`src/rtl/fifo_word_packer.sv`:
```
// fifo_word_packer
//   Pops bytes from the show-ahead head of the decompressor output FIFO (one
//   per clock) and packs them little-endian into WORD_BYTES-wide words. Words
//   leave on a valid/ready interface. A flush drains the FIFO and then emits
//   the remaining partial word, or an empty terminator, tagged last.
// Ports
//   clk, reset       rising-edge clock, synchronous active-high reset
//   fifo_data_in     FIFO head byte, valid while !fifo_empty_in
//   fifo_empty_in    FIFO empty flag
//   fifo_rd_en_out   pop request to the FIFO (combinational)
//   flush_in         one-cycle end-of-block pulse
//   word_out         packed word, byte 0 in bits [7:0]
//   byte_en_out      valid-byte mask for word_out
//   word_valid_out   output word valid
//   word_ready_in    downstream accepts the word when valid & ready
//   last_out         word is the final word of the block
//   busy_out         bytes held, word held or flush pending
//   byte_count_out   total bytes popped since reset (wraps)
module fifo_word_packer #(
    parameter int unsigned WORD_BYTES = 4,
    parameter int unsigned CNT_WIDTH  = 32
) (
    input  logic                    clk,
    input  logic                    reset,
    input  logic [7:0]              fifo_data_in,
    input  logic                    fifo_empty_in,
    output logic                    fifo_rd_en_out,
    input  logic                    flush_in,
    output logic [8*WORD_BYTES-1:0] word_out,
    output logic [WORD_BYTES-1:0]   byte_en_out,
    output logic                    word_valid_out,
    input  logic                    word_ready_in,
    output logic                    last_out,
    output logic                    busy_out,
    output logic [CNT_WIDTH-1:0]    byte_count_out
);

    localparam int unsigned WORD_W = 8 * WORD_BYTES;
    localparam int unsigned IDX_W  = (WORD_BYTES > 1) ? $clog2(WORD_BYTES) : 1;
    localparam logic [IDX_W-1:0] LAST_LANE = IDX_W'(WORD_BYTES - 1);

    // Registered state
    logic [WORD_W-1:0]     asm_q;
    logic [IDX_W-1:0]      idx_q;
    logic                  flush_pend_q;
    logic                  slot_full_q;
    logic [WORD_W-1:0]     word_q;
    logic [WORD_BYTES-1:0] en_q;
    logic                  last_q;
    logic                  busy_q;
    logic [CNT_WIDTH-1:0]  cnt_q;

    // Next-state values
    logic [WORD_W-1:0]     asm_d;
    logic [IDX_W-1:0]      idx_d;
    logic                  flush_pend_d;
    logic                  slot_full_d;
    logic [WORD_W-1:0]     word_d;
    logic [WORD_BYTES-1:0] en_d;
    logic                  last_d;
    logic                  busy_d;
    logic [CNT_WIDTH-1:0]  cnt_d;

    logic                  handshake;
    logic                  stall;
    logic                  pop;
    logic                  flush_done;
    logic [WORD_W-1:0]     asm_wr;
    logic [WORD_W-1:0]     flush_word;
    logic [WORD_BYTES-1:0] flush_en;

    // Final lane may only be popped when the slot is free or freeing this cycle
    assign handshake      = slot_full_q & word_ready_in;
    assign stall          = (idx_q == LAST_LANE) & slot_full_q & ~handshake;
    assign pop            = ~fifo_empty_in & ~stall & ~reset;
    assign fifo_rd_en_out = pop;

    // Flush completes only once the FIFO is drained and the slot can take a word
    assign flush_done = flush_pend_q & fifo_empty_in & ~pop & (~slot_full_q | handshake);

    // Lane write and flush masking
    always_comb begin
        asm_wr     = asm_q;
        flush_word = '0;
        flush_en   = '0;
        for (int unsigned i = 0; i < WORD_BYTES; i++) begin
            if (IDX_W'(i) == idx_q) begin
                asm_wr[i*8 +: 8] = fifo_data_in;
            end
            if (IDX_W'(i) < idx_q) begin
                flush_en[i]          = 1'b1;
                flush_word[i*8 +: 8] = asm_q[i*8 +: 8];
            end
        end
    end

    // Next-state logic
    always_comb begin
        asm_d        = asm_q;
        idx_d        = idx_q;
        flush_pend_d = flush_pend_q | flush_in;
        slot_full_d  = slot_full_q;
        word_d       = word_q;
        en_d         = en_q;
        last_d       = last_q;
        cnt_d        = cnt_q;

        if (handshake) begin
            slot_full_d = 1'b0;
        end

        if (pop) begin
            cnt_d = cnt_q + CNT_WIDTH'(1);
            if (idx_q == LAST_LANE) begin
                word_d      = asm_wr;
                en_d        = '1;
                last_d      = 1'b0;
                slot_full_d = 1'b1;
                asm_d       = '0;
                idx_d       = '0;
            end else begin
                asm_d = asm_wr;
                idx_d = idx_q + IDX_W'(1);
            end
        end else if (flush_done) begin
            // idx_q == 0 yields the empty terminator (word 0, mask 0)
            word_d       = flush_word;
            en_d         = flush_en;
            last_d       = 1'b1;
            slot_full_d  = 1'b1;
            asm_d        = '0;
            idx_d        = '0;
            flush_pend_d = 1'b0;
        end

        busy_d = (idx_d != '0) | slot_full_d | flush_pend_d;
    end

    // State register
    always_ff @(posedge clk) begin
        if (reset) begin
            asm_q        <= '0;
            idx_q        <= '0;
            flush_pend_q <= 1'b0;
            slot_full_q  <= 1'b0;
            word_q       <= '0;
            en_q         <= '0;
            last_q       <= 1'b0;
            busy_q       <= 1'b0;
            cnt_q        <= '0;
        end else begin
            asm_q        <= asm_d;
            idx_q        <= idx_d;
            flush_pend_q <= flush_pend_d;
            slot_full_q  <= slot_full_d;
            word_q       <= word_d;
            en_q         <= en_d;
            last_q       <= last_d;
            busy_q       <= busy_d;
            cnt_q        <= cnt_d;
        end
    end

    assign word_out       = word_q;
    assign byte_en_out    = en_q;
    assign word_valid_out = slot_full_q;
    assign last_out       = last_q;
    assign busy_out       = busy_q;
    assign byte_count_out = cnt_q;

    // Never pop an empty FIFO
    a_no_underflow: assert property (@(posedge clk) disable iff (reset)
        !(fifo_rd_en_out && fifo_empty_in));

    // A presented word stays put until it is accepted
    a_valid_hold: assert property (@(posedge clk) disable iff (reset)
        (word_valid_out && !word_ready_in) |=>
        (word_valid_out && $stable(word_out) && $stable(byte_en_out) && $stable(last_out)));

endmodule

```
`config.mk`:
```
export PLATFORM = ihp-sg13g2
export DESIGN_NAME = fifo_word_packer
export DESIGN_NICKNAME = d
export VERILOG_FILES = /design/src/rtl/fifo_word_packer.sv
export SDC_FILE = /design/constraint.sdc
export NUM_CORES = 1
export LEC_CHECK = 0
export ABC_AREA = 1
export ABC_CLOCK_PERIOD_IN_PS = 2200
export BUFFER_PORTS_ARGS = -buffer_cell sg13g2_buf_2
export CAP_MARGIN = 5
export CORE_MARGIN = 20
export CORE_UTILIZATION = 55
export CTS_CLUSTER_SIZE = 8
export DETAILED_ROUTE_END_ITERATION = 10
export HOLD_SLACK_MARGIN = 0.12
export PLACE_DENSITY = 0.93
export SYNTH_ARGS = -nofsm -noshare
export SYNTH_HDL_FRONTEND = slang
export SYNTH_SLANG_ARGS = --single-unit
```
`constraint.sdc`:
```
create_clock -name clk -period 2.2 [get_ports clk]
set_clock_uncertainty 0.15 [all_clocks]
set_input_delay 0.44 -clock clk [delete_from_list [all_inputs] [get_ports clk]]
set_output_delay 0.44 -clock clk [all_outputs]
set_load 0.01 [all_outputs]
```
-- Yosys cells after proc, flatten, opt, wreduce, memory -nomap -nowiden
Cells that the tools add are included.
- register bits after elaboration: 106
- latch bits: 0
- memory bits (writable): 0
- memory bits (read-only): 0
- input port bits: 13
- word-level logic and storage cells: 72
- memories kept: 0
- add/subtract/negate cells: 2
- multipliers: 0
- div/mod/pow operators: 0
- magnitude comparators: 3
- eq/ne operators: 5
- shift-type cells: 0
- mux-type cells: 31
- bitwise gates (word level): 18
- reductions and logical operators: 4
- operators by type and width (kind ; number):
    $mux W32 ; 6
    $mux W8 ; 7
    $add A32 B1 Y32 const B ; 1
    $mux W1 ; 12
    $mux W4 ; 3
    $and A1 B1 Y1 ; 8
    $mux W2 ; 3
    $not A1 Y1 ; 6
    $eq A2 B2 Y1 const A ; 2
    $lt A1 B2 Y1 const A ; 2
    $or A1 B1 Y1 ; 4
    $reduce_bool A2 Y1 ; 2
    $add A2 B1 Y2 const B ; 1
    $eq A1 B2 Y1 const A ; 1
    $eq A2 B2 Y1 const B ; 1
    $logic_not A2 Y1 ; 1
    $lt A2 B2 Y1 const A ; 1
    $ne A2 B1 Y1 const B ; 1
    $reduce_and A2 Y1 ; 1

-- Depth between registers and ports, before layout
- depth in word-level cells: 14
- mapped depth: 15
- gate-level depth less buffers: 15

-- Least setup slack after synthesis
OpenSTA, ideal clock, no wires.
- path type: input -> register
- start point: input reset
- end point: register cnt_q[27], in the netlist byte_count_out[27]
- library setup time: 119 ps
- arrival time: 1515 ps
- slack: 416 ps
- cell stages on the path: 11
- buffers on the path: 1
- path through: buf_8 -> nor2_2 -> inv_1 -> nor3_2 -> nand3_1 -> nor3_2 -> nand4_1 -> nor3_2 -> nand2_2 -> nand2_1 -> nor2b_2
- cells in the longest elaborated chain, start to end: 2
- ends and longest elaborated chain (item ; line ; text):
    start: declaration ; 24 ; input logic reset,
    $not A1 Y1 ; 75 ; assign pop = ~fifo_empty_in & ~stall & ~reset;
    $and A1 B1 Y1 ; 75 ;
    end signal: assignment ; 160 ; cnt_q <= cnt_d;
    end: declaration ; 51 ; logic [CNT_WIDTH-1:0] cnt_q;
Parallel ways exist; a longest one is shown, timed or not.
A chain may end at the register's enable or synchronous reset.

-- Worst setup path after layout
- start point: register idx_q[1]
- end point: output fifo_rd_en_out
- cells in the longest elaborated chain, start to end: 6
- ends and longest elaborated chain (item ; line ; text):
    start: declaration ; 44 ; logic [IDX_W-1:0] idx_q;
    start signal: assignment ; 153 ; idx_q <= idx_d;
    $eq A2 B2 Y1 ; 74 ; assign stall = (idx_q == LAST_LANE) & slot_full_q & ~handshake;
    $and A1 B1 Y1 (2 in a row) ; 74 ;
    $not A1 Y1 ; 75 ;
    $and A1 B1 Y1 (2 in a row) ; 75 ;
    end: declaration ; 27 ; output logic fifo_rd_en_out,
Every way passes these cells.

==> impl_summary.md <==
Detailed routing
The detailed router placed approximately 4,200 vias in this run. The detailed router finished its first iteration with approximately 320 violations. After detailed routing, the average wire length per cell comes to between 20 and 25 µm. The routed design has about 17 mm of wire.

The first-pass iteration count of the detailed router is 5. The detail route stage leaves a number of antenna-violating nets equal to 0. Using the TritonRoute via totals, the vias-per-cell ratio works out to 5.70. The remaining routing DRC violations is 0.

Global routing
The total global routing overflow is 0. The global-route wire length before repair is ~26 mm. Entering global routing, the biggest net connects 17 pins.

The number of antenna violations at the first check in global routing is 0. The number of global-route vias before repair came to 4,124. The global routing usage summed across all routing layers is approximately 8.6%.

STA
The final setup slack of the worst path is around 300 ps. The max-slew headroom at the worst pin is ~84%. The post-route clock period utilization is 86.4%. The final hold violation count is 0. Setup repair after global routing left no endpoint under its margin. The routed design could run at a clock period as short as 1900 ps. The count of pins over their slew limit is 0.

For the pin with the worst max-slew slack, the measured transition is around 400 ps. The top achievable clock speed is ~530 MHz. Setup total negative slack on the finished layout was measured at 0 ps. Setup violations remaining at the end of the flow were counted as 0. The max-fanout violation count is 1.

Final layout
The area growth from synthesis to final layout is 23.3%. Across the whole layout, storage elements account for just under 0.005 mm². After routing the design area is ~0.010 mm². Summing all multi-input logic gate instances after layout gives roughly 0.0030 mm².

Of the cells placed in the final design, the portion with a size suffix greater than 1 is 15.3%. The number of diodes is 0. For this run, the number of standard cells in the final layout without fillers is roughly 740. Leaving out fill and tap cells, the most frequent cells in the layout are dfrbpq_1 (98), tiehi (98), nor2_1 (93), buf_2 (85), inv_1 (69). In the final design database the tool counted approximately 740 nets. The filler cells instantiated in the layout total 644.

Logic synthesis
In this run the cell area of the synthesized design comes to 0.00839 mm². After synthesis, flip-flops and latches occupy between 50% and 60% of the total area. The post-synthesis cell count is between 500 and 600.

For this run, the number of Yosys warnings is 1. The register bit total from synthesis is slightly below 100. A synthesized cell averages between 15 and 20 µm². The number of distinct library cells after synthesis is 26.

Setup path
STA classifies the critical path startpoint as a register. The kind of critical path is reg2out. The maximum fanout count along the critical path is 8. The required time at the endpoint of the critical path is roughly 1600 ps. STA puts the critical path data arrival time at about 1300 ps.

STA classifies the critical path endpoint as an output pin.

Die
Across the placement rows, the number of tap cells is 0. Measured along the y axis, the die boundary spans ~160 µm. The floorplan step defined a die boundary enclosing about 0.027 mm².

The effective utilization at floorplan is 58.2%. The total area inside the core boundary comes to between 0.01 and 0.015 mm². between 80 and 90 I/O pins were placed.

The floorplan die width is approximately 160 µm. The floorplan row count is 31.

Placement
The setup slack at placement is 154 ps. The placer's final routability congestion estimate is between 0.5 and 0.6. Input and output buffers added on the ports amount to 84.

The placed instances occupy a cell area of just under 0.01 mm². Detailed placement ended at an HPWL of roughly 14 mm. The number of placed cells counting well taps is between 700 and 800.

Run
The max-cap check violation count is 0.

Run status
The flow ran to the end, but the final reports show violations. The final reports fail on max-fanout violations.

CTS
The number of buffers added to fix hold violations after cts is 0. CTS built an H-tree with a depth of 4. The number of buffers on the longest clock path is 2. The clock edge transition at the registers on the reported setup and hold paths is 40 ps.

The cell chosen for the clock root is buf_4. The post-cts resize count is 0. The number of clock sinks is ~100. The number of clock buffers added by TritonCTS is 17.

The count of buffers added by post-CTS timing repair for setup is 0. The clock network latency to the later pin of the worst-skew pair is between 300 and 400 ps. The TritonCTS clock tree is done.

Power and ir drop
The peak supply drop is 4.14 mV. Dividing total power by cell area gives a power density of 369 mW/mm². The total power is roughly 0.0038 W. The analysis attributes to cell leakage a power of about 310 nW.

Worst hold path
The min-delay analysis places its worst path in the category reg2reg.
metrics by stage:
stage / hold WS [ps] / utilization, %
floorplan: 146 / -
global placement: 142 / 68.6
detailed placement: 142 / 68.6
CTS: 154 / 71.8
global route: 138 / 71.8
finish: 164 / 71.8
worst paths after layout:
path | start | end | slack (ps) | cells after the start
setup / recovery | idx_q[1]$_SDFF_PP0_ | fifo_rd_en_out | 300 | 5
hold / removal | word_out[26]$_SDFFE_PP0P_ | word_out[26]$_SDFFE_PP0P_ | 160 | 2
setup reg to reg | idx_q[1]$_SDFF_PP0_ | word_out[13]$_SDFFE_PP0P_ | 340 | 8
hold reg to reg | word_out[26]$_SDFFE_PP0P_ | word_out[26]$_SDFFE_PP0P_ | 160 | 2
metal layers:
metal	routed length (µm)	vias up	share of wire, %	global-route usage (%)
Metal1	-	2169	-	-
Metal5	0	-	0	0
Metal2	9210	1933	55	22.9
Metal3	6980	133	41	12.8
Metal4	676	0	4.0	0
final cells by class:
| class | instances | share of cell area [%] |
|---|---|---|
| flip-flops and latches | 98 | 46.4 |
| inverters | 55 | 2.89 |
| clock buffers | 17 | 3.79 |
| repair buffers | 126 | 10.3 |
| clock inverters | 14 | 0.737 |
| multi-input cells | 335 | 28.9 |
| tie cells | 98 | 6.88 |
cells in the mapped netlist, drive strengths merged:
library cell | n | area [µm²]
a21o | 8 | 102
a21oi | 27 | 245
a221oi | 9 | 131
a22oi | 41 | 445
and2 | 2 | 18.1
and3 | 1 | 12.7
buf | 33 | 285
dfrbpq | 98 | 4800
inv | 55 | 299
nand2 | 52 | 392
nand3 | 5 | 45.4
nand4 | 2 | 21.8
nor2 | 95 | 697
nor2b | 7 | 74.4
nor3 | 34 | 330
nor4 | 1 | 10.9
o21ai | 50 | 454
or4 | 1 | 14.5
tiehi | 1 | 7.26
registers in the layout, indices dropped and copies added (netlist names):
signal	cells
flush_pend_q	1
asm_q	24
word_out	32
word_valid_out	1
idx_q	2
busy_out	1
byte_en_out	4
last_out	1
byte_count_out	32
power breakdown:
part           switching [W]  internal [W]
clock               0.000451      0.000568
combinational       0.000187     0.0000910
sequential         0.0000272       0.00249
logic make-up (layout without fill, tap and decap cells):
kind of cell | after synthesis | after routing | synth area share (%)
buffers and inverters | 88 | 212 | 6.97
and+or+nand+nor | 200 | 200 | 19.3
other | 1 | 98 | 0.0866
DFF | 98 | 98 | 57.3
AOI/OAI and AO/OA | 135 | 135 | 16.4
worst max-delay path, stage by stage (launching register included):
cell      delay [ps]
dfrbpq_1         250
nand2_1          180
nand2_1          110
nand2_1          100
buf_1            190
buf_2            140
Power figures use the tool's default switching activity.
